**src/rtl/lsu_mem_stage.sv**
```systemverilog
// Memory-access stage load/store unit for the 5-stage RV32I core.
// Converts execute-stage load/store requests into single transactions on a
// req/gnt/rvalid bus. It steers store byte lanes and extends load data. It
// flags misaligned or illegal accesses, and it stalls the front of the pipe
// while an access is in flight.
module lsu_mem_stage #(
  parameter int DATA_WIDTH = 32,
  parameter int ADDR_WIDTH = 32
) (
  input  logic                  i_clk,
  input  logic                  i_reset_n,
  input  logic                  i_ie_valid,
  input  logic                  i_ie_rd_en,
  input  logic                  i_ie_wr_en,
  input  logic [2:0]            i_ie_funct3,
  input  logic [ADDR_WIDTH-1:0] i_ie_addr,
  input  logic [DATA_WIDTH-1:0] i_ie_wr_data,
  output logic                  o_stall,
  output logic [DATA_WIDTH-1:0] o_rd_data,
  output logic                  o_rd_valid,
  output logic                  o_fault,
  output logic                  o_mem_req,
  input  logic                  i_mem_gnt,
  output logic                  o_mem_we,
  output logic [ADDR_WIDTH-1:0] o_mem_addr,
  output logic [3:0]            o_mem_be,
  output logic [DATA_WIDTH-1:0] o_mem_wdata,
  input  logic                  i_mem_rvalid,
  input  logic [DATA_WIDTH-1:0] i_mem_rdata
);

  typedef enum logic [1:0] {
    S_IDLE,
    S_REQ,
    S_WAIT,
    S_DONE
  } state_e;

  // RV32I funct3 encodings for loads and stores
  localparam logic [2:0] F3_B  = 3'b000;
  localparam logic [2:0] F3_H  = 3'b001;
  localparam logic [2:0] F3_W  = 3'b010;
  localparam logic [2:0] F3_BU = 3'b100;
  localparam logic [2:0] F3_HU = 3'b101;

  state_e                  state_q, state_d;
  logic                    we_q, we_d;
  logic [ADDR_WIDTH-1:0]   addr_q, addr_d;
  logic [3:0]              be_q, be_d;
  logic [DATA_WIDTH-1:0]   wdata_q, wdata_d;
  logic [2:0]              funct3_q, funct3_d;
  logic [1:0]              off_q, off_d;
  logic [DATA_WIDTH-1:0]   rd_data_q, rd_data_d;
  logic                    fault_q, fault_d;

  logic                    access;
  logic                    is_store;
  logic                    bad_funct3;
  logic                    misaligned;
  logic [3:0]              st_be;
  logic [DATA_WIDTH-1:0]   st_wdata;
  logic [7:0]              ld_byte;
  logic [15:0]             ld_half;
  logic [DATA_WIDTH-1:0]   ld_ext;

  // A set wr_en wins, so an instruction with both enables is a store
  assign access   = i_ie_valid & (i_ie_rd_en | i_ie_wr_en);
  assign is_store = i_ie_wr_en;

  // Decode the incoming access: legality, alignment and store lane steering
  always_comb begin
    // NOTE: every signal gets a default before the case so that no path leaves it unassigned (no latch).
    bad_funct3 = 1'b1;
    misaligned = 1'b0;
    st_be      = 4'b1111;
    st_wdata   = i_ie_wr_data;
    if (is_store) begin
      bad_funct3 = !(i_ie_funct3 inside {F3_B, F3_H, F3_W});
    end else begin
      bad_funct3 = !(i_ie_funct3 inside {F3_B, F3_H, F3_W, F3_BU, F3_HU});
    end
    case (i_ie_funct3[1:0])
      2'b01:   misaligned = i_ie_addr[0];
      2'b10:   misaligned = (i_ie_addr[1:0] != 2'b00);
      default: misaligned = 1'b0;
    endcase
    case (i_ie_funct3[1:0])
      2'b00: begin
        st_be    = 4'b0001 << i_ie_addr[1:0];
        st_wdata = {4{i_ie_wr_data[7:0]}};
      end
      2'b01: begin
        st_be    = i_ie_addr[1] ? 4'b1100 : 4'b0011;
        st_wdata = {2{i_ie_wr_data[15:0]}};
      end
      default: begin
        st_be    = 4'b1111;
        st_wdata = i_ie_wr_data;
      end
    endcase
  end

  // Pick the addressed byte/halfword from the returned word and extend it
  always_comb begin
    ld_byte = i_mem_rdata[{off_q, 3'b000} +: 8];
    ld_half = off_q[1] ? i_mem_rdata[31:16] : i_mem_rdata[15:0];
    case (funct3_q)
      F3_B:    ld_ext = {{24{ld_byte[7]}}, ld_byte};
      F3_H:    ld_ext = {{16{ld_half[15]}}, ld_half};
      F3_BU:   ld_ext = {24'b0, ld_byte};
      F3_HU:   ld_ext = {16'b0, ld_half};
      default: ld_ext = i_mem_rdata;
    endcase
  end

  // Next-state logic and stall generation
  always_comb begin
    state_d   = state_q;
    we_d      = we_q;
    addr_d    = addr_q;
    be_d      = be_q;
    wdata_d   = wdata_q;
    funct3_d  = funct3_q;
    off_d     = off_q;
    rd_data_d = rd_data_q;
    fault_d   = 1'b0;
    o_stall   = 1'b0;
    case (state_q)
      S_IDLE: begin
        // Stall is combinational here, so it is gated by reset to keep all
        // outputs low while the pipeline is held in reset.
        if (i_reset_n && access) begin
          if (bad_funct3 || misaligned) begin
            fault_d = 1'b1;
          end else begin
            o_stall  = 1'b1;
            state_d  = S_REQ;
            we_d     = is_store;
            addr_d   = {i_ie_addr[ADDR_WIDTH-1:2], 2'b00};
            be_d     = is_store ? st_be : 4'b1111;
            wdata_d  = is_store ? st_wdata : '0;
            funct3_d = i_ie_funct3;
            off_d    = i_ie_addr[1:0];
          end
        end
      end
      S_REQ: begin
        o_stall = 1'b1;
        if (i_mem_gnt) begin
          state_d = we_q ? S_DONE : S_WAIT;
        end
      end
      S_WAIT: begin
        o_stall = 1'b1;
        if (i_mem_rvalid) begin
          rd_data_d = ld_ext;
          state_d   = S_DONE;
        end
      end
      S_DONE: begin
        // IE still holds the completed instruction; do not restart it
        state_d = S_IDLE;
      end
      default: state_d = S_IDLE;
    endcase
  end

  // State and captured-field registers with synchronous active-low reset
  always_ff @(posedge i_clk) begin
    // NOTE: sequential state uses non-blocking assignments so all flops update together at the edge.
    if (!i_reset_n) begin
      state_q   <= S_IDLE;
      we_q      <= 1'b0;
      addr_q    <= '0;
      be_q      <= 4'b0000;
      wdata_q   <= '0;
      funct3_q  <= 3'b000;
      off_q     <= 2'b00;
      rd_data_q <= '0;
      fault_q   <= 1'b0;
    end else begin
      state_q   <= state_d;
      we_q      <= we_d;
      addr_q    <= addr_d;
      be_q      <= be_d;
      wdata_q   <= wdata_d;
      funct3_q  <= funct3_d;
      off_q     <= off_d;
      rd_data_q <= rd_data_d;
      fault_q   <= fault_d;
    end
  end

  assign o_mem_req   = (state_q == S_REQ);
  assign o_mem_we    = we_q;
  assign o_mem_addr  = addr_q;
  assign o_mem_be    = be_q;
  assign o_mem_wdata = wdata_q;
  assign o_rd_data   = rd_data_q;
  assign o_rd_valid  = (state_q == S_DONE) && !we_q;
  assign o_fault     = fault_q;

endmodule
```
**config.mk**
```make
export PLATFORM = ihp-sg13g2
export DESIGN_NAME = lsu_mem_stage
export DESIGN_NICKNAME = d
export VERILOG_FILES = /design/src/rtl/lsu_mem_stage.sv
export SDC_FILE = /design/constraint.sdc
export NUM_CORES = 1
export LEC_CHECK = 0
export BUFFER_PORTS_ARGS = -buffer_cell sg13g2_buf_2
export CAP_MARGIN = 0
export CORE_MARGIN = 17
export CORE_UTILIZATION = 43
export CTS_CLUSTER_SIZE = 5
export DETAILED_ROUTE_END_ITERATION = 8
export MAX_ROUTING_LAYER = Metal4
export PLACE_DENSITY_LB_ADDON = 0.12
export SLEW_MARGIN = 30
export SYNTH_ARGS = -nofsm -noshare
export SYNTH_HDL_FRONTEND = slang
export SYNTH_SLANG_ARGS = --single-unit
```
**constraint.sdc**
```tcl
create_clock -name i_clk -period 2.45 [get_ports i_clk]
set_clock_uncertainty 0.15 [all_clocks]
set_input_delay 0.245 -clock i_clk [delete_from_list [all_inputs] [get_ports i_clk]]
set_output_delay 0.245 -clock i_clk [all_outputs]
set_load 0.01 [all_outputs]
```
Word-level counts from Yosys, hierarchy flattened
Index checks and enable logic that the tools add are counted.
{"block": "totals", "reg_bits": 107, "inputBits": 106, "out_inout_bits": 105, "elab_cells": 67}
{"block": "classes", "n_eq_ne": 16, "n_shift": 2, "muxes": 19, "bitwise": 3, "n_reduce_logical": 18}
{"cell": "$pmux W32 S4", "n": 1}
{"cell": "$pmux W32 S2", "n": 1}
{"cell": "$mux W32", "n": 1}
{"cell": "$shiftx A32 B6 Y8", "n": 1}
{"cell": "$mux W16", "n": 1}
{"cell": "$eq A3 B3 Y1 const B", "n": 4}
{"cell": "$mux W2", "n": 4}
{"cell": "$mux W4", "n": 2}
{"cell": "$pmux W2 S4", "n": 1}
{"cell": "$pmux W4 S2", "n": 1}
{"cell": "$eq A2 B2 Y1 const B", "n": 3}
{"cell": "$eq A3 B1 Y1 const B", "n": 2}
{"cell": "$logic_not A3 Y1", "n": 2}
{"cell": "$ne A2 B2 Y1 const B", "n": 3}
{"cell": "$reduce_and A3 Y1", "n": 2}
{"cell": "$mux W1", "n": 5}
{"cell": "$reduce_bool A5 Y1", "n": 1}
{"cell": "$eq A2 B1 Y1 const B", "n": 2}
{"cell": "$logic_not A2 Y1", "n": 2}
{"cell": "$pmux W1 S2", "n": 2}
{"cell": "$reduce_and A4 Y1", "n": 1}
{"cell": "$shl A1 B2 Y4 const A", "n": 1}
{"cell": "$eq A3 B2 Y1 const B", "n": 1}
{"cell": "$logic_not A1 Y1", "n": 3}
{"cell": "10 further kinds", "n": 11}

Longest topological paths before layout
Gate-level depths: netlist of the first run.
{"block": "logic_depth", "word_depth": 8, "depth_mapped": 9}

Worst setup path before layout of the first run
No wires, ideal clock.
{"block": "synth_timing", "path_kind": "input to output", "from": "input port i_ie_funct3[1]", "to": "output port o_stall", "t_arrival_ns": 0.848, "required_ns": 2.055, "slack_ns": 1.207, "path_stages": 7, "path_buffers": 3, "cell_sequence": "buf_8 -> a221oi_1 -> or2_1 -> buf_2 -> buf_8 -> and2_1 -> or3_1"}
{"block": "synth_between", "elab_chain_cells": 8}
{"element": "start: declaration", "line": "15", "rtl": "input logic [2:0] i_ie_funct3,"}
{"element": "$eq A3 B1 Y1, or another cell as far along", "line": "78, 80"}
{"element": "$reduce_bool A5 Y1 / $reduce_bool A3 Y1 (equally long branches)", "line": "80, 78"}
{"element": "$logic_not A1 Y1 (on tied branches)", "line": "80, 78"}
{"element": "$mux W1", "line": "77", "rtl": "if (is_store) begin"}
{"element": "$logic_or A1 B1 Y1 *", "line": "133", "rtl": "if (bad_funct3 || misaligned) begin"}
{"element": "$mux W1 *", "line": "133"}
{"element": "$mux W1 *", "line": "132", "rtl": "if (i_reset_n && access) begin"}
{"element": "$pmux W1 S2 *", "line": "128", "rtl": "case (state_q)"}
{"element": "end: declaration", "line": "18", "rtl": "output logic o_stall,"}
Every way passes the cells marked *; elsewhere a longest branch is shown, timed or not.

Worst setup path after layout of the first run
{"block": "layout_timing", "from": "input port i_ie_addr[1]", "to": "output port o_stall"}
{"block": "layout_between", "elab_chain_cells": 6}
{"element": "start: declaration", "line": "16", "rtl": "input logic [ADDR_WIDTH-1:0] i_ie_addr,"}
{"element": "$reduce_bool A2 Y1", "line": "84", "rtl": "2'b10: misaligned = (i_ie_addr[1:0] != 2'b00);"}
{"element": "$pmux W1 S2", "line": "82", "rtl": "case (i_ie_funct3[1:0])"}
{"element": "$logic_or A1 B1 Y1", "line": "133"}
{"element": "$mux W1", "line": "133"}
{"element": "$mux W1", "line": "132"}
{"element": "$pmux W1 S2", "line": "128"}
Every way passes these cells.

==> results.sh, run 1 <==
export IMPL_synthCells=620
export IMPL_period_needed_ns=2.13
export IMPL_area_growth_pct=37.1
export IMPL_violations="max-fanout violations"
export IMPL_layout_drive_gt1_share=0.225
export IMPL_relSlewSlack=0.788
export IMPL_setup_tns_ns=0
export IMPL_ys_flop_type="dfrbpq_1"
export IMPL_yosys_cell_count_top_type="dfrbpq_1"
export IMPL_postCtsSetupRepairBufs=0
export IMPL_grt_pass1_vias=5831
export IMPL_tightestPinTransition_ns=0.530
export IMPL_start_util=0.445
export IMPL_arrival_ns=1.74
export IMPL_htreeDepth=4
export IMPL_ys_seq_area_frac=0.503
export IMPL_die_height_um=190
export IMPL_grt_use_total=0.135
export IMPL_gp_congestion=0.739
export IMPL_p_sw_uw=746
export IMPL_timing_hold_ws_ns=0.0263
export IMPL_cts_tree="done"
export IMPL_cts_resized=0
export IMPL_coreArea_mm2=0.0234
export IMPL_synth_distinct_cells=31
export IMPL_synth_area_mm2=0.0104
export IMPL_p_sw_frac=0.171
export IMPL_hold_violations=0
export IMPL_cellPowerDensity_mw_per_mm2=305
export IMPL_path_max_fanout=8
export IMPL_hold_class="in2reg"
export IMPL_avgSynthCellArea_um2=16.8
export IMPL_clk_latency_ns=0.29
export IMPL_drt_wl_total_mm=26.3
export IMPL_holdBufCountCts=45
export IMPL_clk_path_buf_depth=2
export IMPL_portBuffers=208
export IMPL_vias=5591
export IMPL_cp_required_ns=2.06
export IMPL_nFillCells=1305
export IMPL_nNetsFinal=1117
export IMPL_root_buffer="buf_8"
export IMPL_drcViolationCount=0
export IMPL_postRouteAntennaNets=0
export IMPL_startpoint_type="primary input"
export IMPL_endpoint_kind="output port"
export IMPL_internal_power_mw=3.61
export IMPL_nWellTaps=0
export IMPL_vdd_drop_max_uv=12800
export IMPL_die_w_um=190
export IMPL_fin_crit_sh=0.869
export IMPL_ff_latch_area_mm2=0.00524
export IMPL_drv_fanout=1
export IMPL_viasPerCell=5.51
export IMPL_yosysWarningCount=1
export IMPL_path_class="in2out"
export IMPL_num_antenna_cells=0
export IMPL_clk_pin_slew_ns=0.03
export IMPL_grt_ovfl_total=0
export IMPL_drtPass1Iterations=4
export IMPL_cts_buffers=17
export IMPL_antenna_found_initial=0
export IMPL_fp_row_count=40
export IMPL_die_area_mm2=0.0360
export IMPL_outcome="complete, but fails checks"
export IMPL_synth_area_leaders="dfrbpq_1 50%, a21oi_1 8.1%, o21ai_1 7.5%, nand2_1 6.1%, a21o_1 5.8%"
export IMPL_drtIter0Drc=376
export IMPL_cts_num_sinks=107
export IMPL_power_share_sequential=0.565
export IMPL_final_max_slew_violation_count=0
export IMPL_grt_pass1_wl_mm=40.2
export IMPL_synth_top_area_share=0.503
export IMPL_routedWlPerCell_um=26.0
export IMPL_p_comb_frac=0.093
export IMPL_ys_ff_latch=107
export IMPL_io_pins=211
export IMPL_yosysTopAreaCell="dfrbpq_1"
export IMPL_setup_viol=0
export IMPL_fmax_mhz=469
export IMPL_synth_common_cells="107 x dfrbpq_1, 93 x a21oi_1, 87 x nand2_1"
export IMPL_leakage_nw=652
export IMPL_maxCapViolations=0
export IMPL_grt_max_degree=17
export IMPL_p_clk_frac=0.341
export IMPL_dp_hpwl_mm=21.3
export IMPL_rsz0062_at_grt="no"
export IMPL_multiInputGateArea_mm2=0.00428
registers in the layout, summed over array words and instances (netlist names):
| register | flops |
|---|---|
| off_q | 2 |
| state_q | 2 |
| o_fault | 1 |
| o_mem_addr | 30 |
| funct3_q | 3 |
| o_rd_data | 32 |
| o_mem_wdata | 32 |
| o_mem_we | 1 |
| o_mem_be | 4 |
worst paths after layout:
check | startpoint | endpoint | slack [ns] | depth (start not counted)
worst min register to register | o_mem_be[3] | o_mem_be[3] | 0.14 | 2
worst max-delay path | i_ie_addr[1] | o_stall | 0.32 | 9
worst min-delay path | i_ie_wr_data[7] | o_mem_wdata[7] | 0.03 | 2
worst max register to register | off_q[1] | o_rd_data[19] | 0.71 | 7
stage by stage:
step / area (um^2) / util / setup WS (ns) / total power [mW] / cells
final: 14300 / 0.610 / 0.320 / 4.36 / 1014
after global routing: 14300 / 0.610 / 0.180 / 4.50 / 1014
after CTS: 14300 / 0.610 / 0.335 / 4.39 / 1014
after detailed placement: 12800 / 0.545 / 0.653 / 2.84 / 947
after global placement: 12800 / 0.545 / 0.693 / 2.84 / 947
after floorplan: 11200 / - / 1.21 / 2.70 / 727
cell type report:
class / instances / share of cell area
flip-flops and latches: 107 / 0.367
multi-input cells: 442 / 0.300
repair buffers: 329 / 0.222
tie cells: 109 / 0.0554
clock buffers: 17 / 0.0524
clock inverters: 5 / 0.00190
inverters: 5 / 0.00190
worst max-delay path, cell delays in order:
cell and delay [ns]:
dlygate4sd3_1 0.38, buf_2 0.10, nor4_1 0.15, or2_1 0.17, buf_1 0.19, buf_1 0.18, and2_1 0.12, or3_1 0.10
buf_2 0.10
routing by layer:
| layer | track usage | wire, um |
|---|---|---|
| Metal3 | 0.151 | 11700 |
| Metal4 | 0.000372 | 538 |
| Metal2 | 0.248 | 14100 |
| Metal5 | - | 0 |
power groups by stage:
stage / Sequential, mW / Combinational, mW / Clock (mW)
4_1_cts: 2.47 / 0.402 / 1.52
5_1_grt: 2.47 / 0.446 / 1.59
6_report: 2.47 / 0.406 / 1.49
3_3_place_gp: 2.49 / 0.350 / 0
2_1_floorplan: 2.49 / 0.211 / 0
3_5_place_dp: 2.49 / 0.355 / 0
logic make-up after synthesis:
kind of cell,Yosys count,synth area share
compound gates,245,0.237
buf+inv,69,0.0850
flops,107,0.503
mux,18,0.0313
other cells,2,0.00139
simple gates,179,0.143
layout by cell type, fill, tap and decap left out, drive strengths merged:
cell	synthesis	final
o21ai	86	86
buf	64	301
inv	5	10
nor2	8	8
and2	5	5
nand3b	1	1
a21oi	93	93
and3	3	3
a21o	48	48
a22oi	8	8
nand4	1	1
nand3	39	39
or3	1	1
dlygate4sd3	0	45
tielo	1	2
a221oi	10	10
nor3	2	2
dfrbpq	107	107
nand2b	2	2
nor4	1	1
mux2	18	18
or2	4	4
tiehi	1	107
nor2b	25	25
nand2	87	87
Note: power is estimated with default switching activity, not from simulation.
==> run 2, diff against run 1 <==
--- a/config.mk
+++ b/config.mk
@@ -5,7 +5,7 @@
 export SDC_FILE = /design/constraint.sdc
 export NUM_CORES = 1
 export LEC_CHECK = 0
-export BUFFER_PORTS_ARGS = -buffer_cell sg13g2_buf_2
+export BUFFER_PORTS_ARGS = -buffer_cell sg13g2_buf_4
 export CAP_MARGIN = 0
 export CORE_MARGIN = 17
 export CORE_UTILIZATION = 43
==> run 2 against run 1 <==
  * The flow still finishes with violations (max-fanout violations)
  * Core utilization grew 5.4 points
  * Final cell count rose by 0.59%
  * Non-clock buffer count grew 6
  * Combinational power increased by 17%
  * Final area increased by 8.8%
  * Sequential power about the same
  * Via count rose by 2.0%
  * Wire length rose by 3.4%
  * Die area unchanged
  * Flip-flop and latch count unchanged
  * Fmax up 1.1%
==> results.sh, run 2 (synthesized netlist as in run 1, its figures left out) <==
export IMPL_rsz0062_at_grt="no"
export IMPL_viasPerCell=5.59
export IMPL_maxCapViolations=0
export IMPL_dp_hpwl_mm=22.0
export IMPL_cellPowerDensity_mw_per_mm2=285
export IMPL_area_growth_pct=49.2
export IMPL_vdd_drop_max_uv=3950
export IMPL_timing_hold_ws_ns=0.0309
export IMPL_dp_cells=944
export IMPL_grt_use_total=0.142
export IMPL_stdcell_area_mm2=0.0155
export IMPL_portBuffers=208
export IMPL_fmax_mhz=475
export IMPL_cts_num_sinks=107
export IMPL_post_dp_cell_area_mm2=0.0139
export IMPL_cts_resized=0
export IMPL_endpoint_kind="flop"
export IMPL_holdPathStages=3
export IMPL_relSlewSlack=0.769
export IMPL_setup_tns_ns=0
export IMPL_tightestPinTransition_ns=0.580
export IMPL_die_w_um=190
export IMPL_drcViolationCount=0
export IMPL_path_max_fanout=8
export IMPL_arrival_ns=2.14
export IMPL_start_util=0.445
export IMPL_routedWlPerCell_um=26.7
export IMPL_fp_row_count=40
export IMPL_nNetsFinal=1123
export IMPL_r2r_cells=7
export IMPL_die_height_um=190
export IMPL_grt_pass1_vias=5959
export IMPL_fin_crit_sh=0.860
export IMPL_drtIter0Drc=318
export IMPL_cp_required_ns=2.48
export IMPL_postRouteAntennaNets=0
export IMPL_fin_cells=1020
export IMPL_startpoint="i_ie_addr[1]"
export IMPL_postCtsSetupRepairBufs=0
export IMPL_final_common_cell="buf_4"
export IMPL_leakage_nw=622
export IMPL_power_mw=4.43
export IMPL_setup_viol=0
export IMPL_final_max_slew_violation_count=0
export IMPL_cts_buffers=17
export IMPL_num_antenna_cells=0
export IMPL_clk_pin_slew_ns=0.03
export IMPL_wl_metal4_um=622
export IMPL_outcome="complete, but fails checks"
export IMPL_startpoint_type="primary input"
export IMPL_violations="max-fanout violations"
export IMPL_grt_pass1_wl_mm=41.9
export IMPL_hold_class="in2reg"
export IMPL_drt_wl_total_mm=27.2
export IMPL_period_needed_ns=2.11
export IMPL_htreeDepth=4
export IMPL_coreArea_mm2=0.0234
export IMPL_path_class="in2reg"
export IMPL_pre_cts_ws_ns=0.647
export IMPL_layout_core_utilization=0.663
export IMPL_hp_start="i_mem_rdata[7]"
export IMPL_root_buffer="buf_8"
export IMPL_clk_path_buf_depth=2
export IMPL_nFillCells=1151
export IMPL_antenna_found_initial=0
export IMPL_gp_congestion=0.735
export IMPL_holdBufCountCts=54
export IMPL_drv_fanout=1
export IMPL_vias=5705
export IMPL_wl_metal3_mm=11.8
export IMPL_drtPass1Iterations=4
export IMPL_final_cell_mix="208 x buf_4, 107 x dfrbpq_1, 107 x tiehi"
export IMPL_clk_latency_ns=0.30
export IMPL_layout_drive_gt1_share=0.224
export IMPL_grt_max_degree=17
export IMPL_hold_violations=0
export IMPL_cts_tree="done"
export IMPL_nWellTaps=0
export IMPL_r2r_start="state_q[1]"
export IMPL_io_pins=211
export IMPL_die_area_mm2=0.0360
export IMPL_final_setup_worst_slack_ns=0.343
export IMPL_wl_metal2_mm=14.8
export IMPL_grt_ovfl_total=0
run 2: changes by cell type in the layout (fill, tap and decap cells not counted):
cell	before	now
dlygate4sd3_1	45	54
buf_1	76	73
buf_4	0	208
buf_2	208	0
run 2: per-layer routing:
layer   part of all wire  vias to the layer above  global-route usage
Metal3              0.43                      118               0.157
Metal1                 -                     2955                   -
Metal4             0.023                        0            0.000743
Metal2              0.55                     2632               0.265
Metal5                 0                        -                   -
run 2: where the power goes:
part           total [mW]  internal, mW  switching (mW)
combinational       0.477         0.254           0.223
sequential           2.47          2.44          0.0253
clock                1.49         0.984           0.504
total                4.43          3.68           0.752
run 2: final timing paths:
| path | slack (ns) | end |
|---|---|---|
| worst max register to register | 0.45 | o_mem_addr[26] |
| worst min register to register | 0.15 | o_mem_addr[8] |
| worst min-delay path | 0.03 | o_rd_data[7] |
| worst max-delay path | 0.34 | o_mem_addr[26] |
run 2: final cells by class:
type | count | area (um^2) | area share
sequential | 107 | 5240 | 0.337
timing repair buffer | 335 | 4430 | 0.285
multi-input combinational | 442 | 4280 | 0.275
tie | 109 | 791 | 0.0509
clock buffer | 17 | 749 | 0.0482
clock inverter | 5 | 27.2 | 0.00175
inverter | 5 | 27.2 | 0.00175
run 2: worst max-delay path, stage by stage:
cell and delay, ns:
dlygate4sd3_1 0.37, buf_4 0.09, nor4_1 0.14, or2_1 0.18
and2_1 0.20, buf_1 0.19, buf_1 0.22, o21ai_1 0.11
dlygate4sd3_1 0.39
==> run 3, diff against run 2 <==
--- a/config.mk
+++ b/config.mk
@@ -5,12 +5,14 @@
 export SDC_FILE = /design/constraint.sdc
 export NUM_CORES = 1
 export LEC_CHECK = 0
+export ABC_AREA = 1
 export BUFFER_PORTS_ARGS = -buffer_cell sg13g2_buf_4
 export CAP_MARGIN = 0
 export CORE_MARGIN = 17
 export CORE_UTILIZATION = 43
 export CTS_CLUSTER_SIZE = 5
 export DETAILED_ROUTE_END_ITERATION = 8
+export GPL_TIMING_DRIVEN = 0
 export MAX_ROUTING_LAYER = Metal4
 export PLACE_DENSITY_LB_ADDON = 0.12
 export SLEW_MARGIN = 30
==> run 3 against run 2 <==
  * The flow still finishes with violations (max-fanout violations)
  * Global-route usage increased by 0.66 points
  * Sequential share of layout area decreased by 0.26 points
  * Core utilization increased by 1.6 points
  * Synthesized cell count increased by 9.2%
  * Wire length increased by 3.0%
  * Sequential power increased by 6%
  * Register-to-register slack improved by 0.096 ns
  * Combinational power increased by 71%
  * Largest cell class unchanged
==> results.sh, run 3 <==
export IMPL_drv_fanout=1
export IMPL_hold_violations=0
export IMPL_pre_cts_ws_ns=0.431
export IMPL_postCtsSetupRepairBufs=0
export IMPL_synthCells=677
export IMPL_final_max_slew_violation_count=0
export IMPL_grt_pass1_wl_mm=42.4
export IMPL_start_util=0.437
export IMPL_dp_cells=1034
export IMPL_area_growth_pct=55.2
export IMPL_violations="max-fanout violations"
export IMPL_yosysWarningCount=1
export IMPL_viasPerCell=5.21
export IMPL_antenna_found_initial=0
export IMPL_drt_wl_total_mm=28.0
export IMPL_clk_path_buf_depth=2
export IMPL_nWellTaps=0
export IMPL_nFillCells=1172
export IMPL_power_mw=4.93
export IMPL_fp_row_count=40
export IMPL_endpoint_kind="flop"
export IMPL_ys_seq_area_frac=0.519
export IMPL_synth_simple_gate_area_frac=0.169
export IMPL_portBuffers=205
export IMPL_synth_area_mm2=0.0101
export IMPL_fmax_mhz=525
export IMPL_htreeDepth=4
export IMPL_muxShareOfSynthArea=0
export IMPL_timing_hold_ws_ns=0.0167
export IMPL_tightestPinTransition_ns=0.311
export IMPL_synth_common_cells="147 x a21oi_1, 109 x nand2_1, 107 x dfrbpq_1"
export IMPL_clk_pin_slew_ns=0.03
export IMPL_avgSynthCellArea_um2=14.9
export IMPL_gp_congestion=0.746
export IMPL_clk_latency_ns=0.30
export IMPL_layout_drive_gt1_share=0.241
export IMPL_grt_pass1_vias=6015
export IMPL_hold_class="in2reg"
export IMPL_dp_hpwl_mm=23.1
export IMPL_ff_latch_area_mm2=0.00524
export IMPL_die_height_um=187
export IMPL_vias=5730
export IMPL_leakage_nw=588
export IMPL_synth_xor_area_frac=0
export IMPL_period_needed_ns=1.90
export IMPL_post_dp_cell_area_mm2=0.0142
export IMPL_cellPowerDensity_mw_per_mm2=315
export IMPL_cts_num_sinks=107
export IMPL_synth_compound_area_frac=0.219
export IMPL_die_w_um=187
export IMPL_multiInputGateArea_mm2=0.00391
export IMPL_relSlewSlack=0.876
export IMPL_ys_ff_latch=107
export IMPL_startpoint_type="flop"
export IMPL_final_common_cell="buf_4"
export IMPL_ys_flop_type="dfrbpq_1"
export IMPL_layout_core_utilization=0.679
export IMPL_drtPass1Iterations=4
export IMPL_stdcell_area_mm2=0.0157
export IMPL_cts_tree="done"
export IMPL_yosys_cell_count_top_type="a21oi_1"
export IMPL_maxCapViolations=0
export IMPL_routedWlPerCell_um=25.5
export IMPL_grt_ovfl_total=0
export IMPL_yosysTopAreaCell="dfrbpq_1"
export IMPL_path_max_fanout=8
export IMPL_synth_top_area_share=0.519
export IMPL_rsz0062_at_grt="no"
export IMPL_vdd_drop_max_uv=15900
export IMPL_coreArea_mm2=0.0231
export IMPL_postRouteAntennaNets=0
export IMPL_final_cell_mix="214 x buf_4, 147 x a21oi_1, 109 x nand2_1"
export IMPL_grt_max_degree=17
export IMPL_outcome="complete, but fails checks"
export IMPL_fin_cells=1100
export IMPL_final_setup_worst_slack_ns=0.546
export IMPL_grt_use_total=0.149
export IMPL_cts_buffers=17
export IMPL_synth_distinct_cells=24
export IMPL_setup_viol=0
export IMPL_cp_required_ns=2.47
export IMPL_die_area_mm2=0.0350
export IMPL_drcViolationCount=0
export IMPL_io_pins=211
export IMPL_path_class="reg2reg"
export IMPL_synth_area_leaders="dfrbpq_1 52%, a21oi_1 13%, o21ai_1 8.5%, nand2_1 7.8%, nor2_1 4.3%"
export IMPL_arrival_ns=1.92
export IMPL_root_buffer="buf_8"
export IMPL_fin_crit_sh=0.777
export IMPL_drtIter0Drc=293
export IMPL_nNetsFinal=1203
export IMPL_synth_comb_area_leader="compound AO/OA/AOI/OAI gates"
export IMPL_num_antenna_cells=0
export IMPL_setup_tns_ns=0
-- run 3: cell types whose count changed in the layout (fill, tap and decap cells not counted), moves of 13 or more --
cell and change:
a21oi_1 +54, nor2_1 +53, inv_1 +50, nand3_1 -33, mux2_1 -18, nor2b_1 -14
nand2_1 +22, buf_2 +13, a21o_1 -48
-- run 3: final timing paths --
path	from	endpoint	slack, ns	cells after the start
min	i_reset_n	o_mem_wdata[31]	0.02	3
max	state_q[0]	o_mem_addr[21]	0.55	12
min reg2reg	o_mem_addr[30]	o_mem_addr[30]	0.14	2
max reg2reg	state_q[0]	o_mem_addr[21]	0.55	12
-- run 3: worst max-delay path: stages (launching register included) --
cell	delay, ns
dfrbpq_1	0.19
inv_1	0.08
nand2_1	0.08
nor3_2	0.09
buf_8	0.10
buf_1	0.16
nand2_2	0.14
buf_8	0.11
buf_1	0.22
buf_8	0.14
buf_1	0.15
o21ai_1	0.13
a21oi_1	0.05
-- run 3: cell families after synthesis --
logic type,Yosys count
other,2
AOI/OAI and AO/OA,243
and+or+nand+nor,217
DFF,107
buffers and inverters,108
-- run 3: per-layer routing --
layer / wire length, um / GRT usage / part of all wire
Metal2: 15100 / 0.276 / 0.54
Metal3: 12100 / 0.164 / 0.43
Metal4: 883 / 0.00164 / 0.031
Metal5: 0 / - / 0
-- run 3: timing repair --
| item | in CTS | in global routing |
|---|---|---|
| endpoints found under the setup margin | 0 | 0 |
| gates resized for setup | 0 | 0 |
| hold endpoints to repair | 42 | 3 |
| hold buffers | 41 | 3 |
-- run 3: power by group --
part / internal (mW) / switching (mW) / total, mW
combinational: 0.408 / 0.409 / 0.817
sequential: 2.57 / 0.0536 / 2.62
clock: 0.983 / 0.506 / 1.49
-- run 3: area by class of cell --
class | count | area share
Buffer | 50 | 0.0382
Clock buffer | 17 | 0.0478
Clock inverter | 5 | 0.00174
Inverter | 58 | 0.0207
Multi-Input combinational cell | 460 | 0.250
Sequential cell | 107 | 0.335
Tie cell | 109 | 0.0505
Timing Repair Buffer | 294 | 0.257
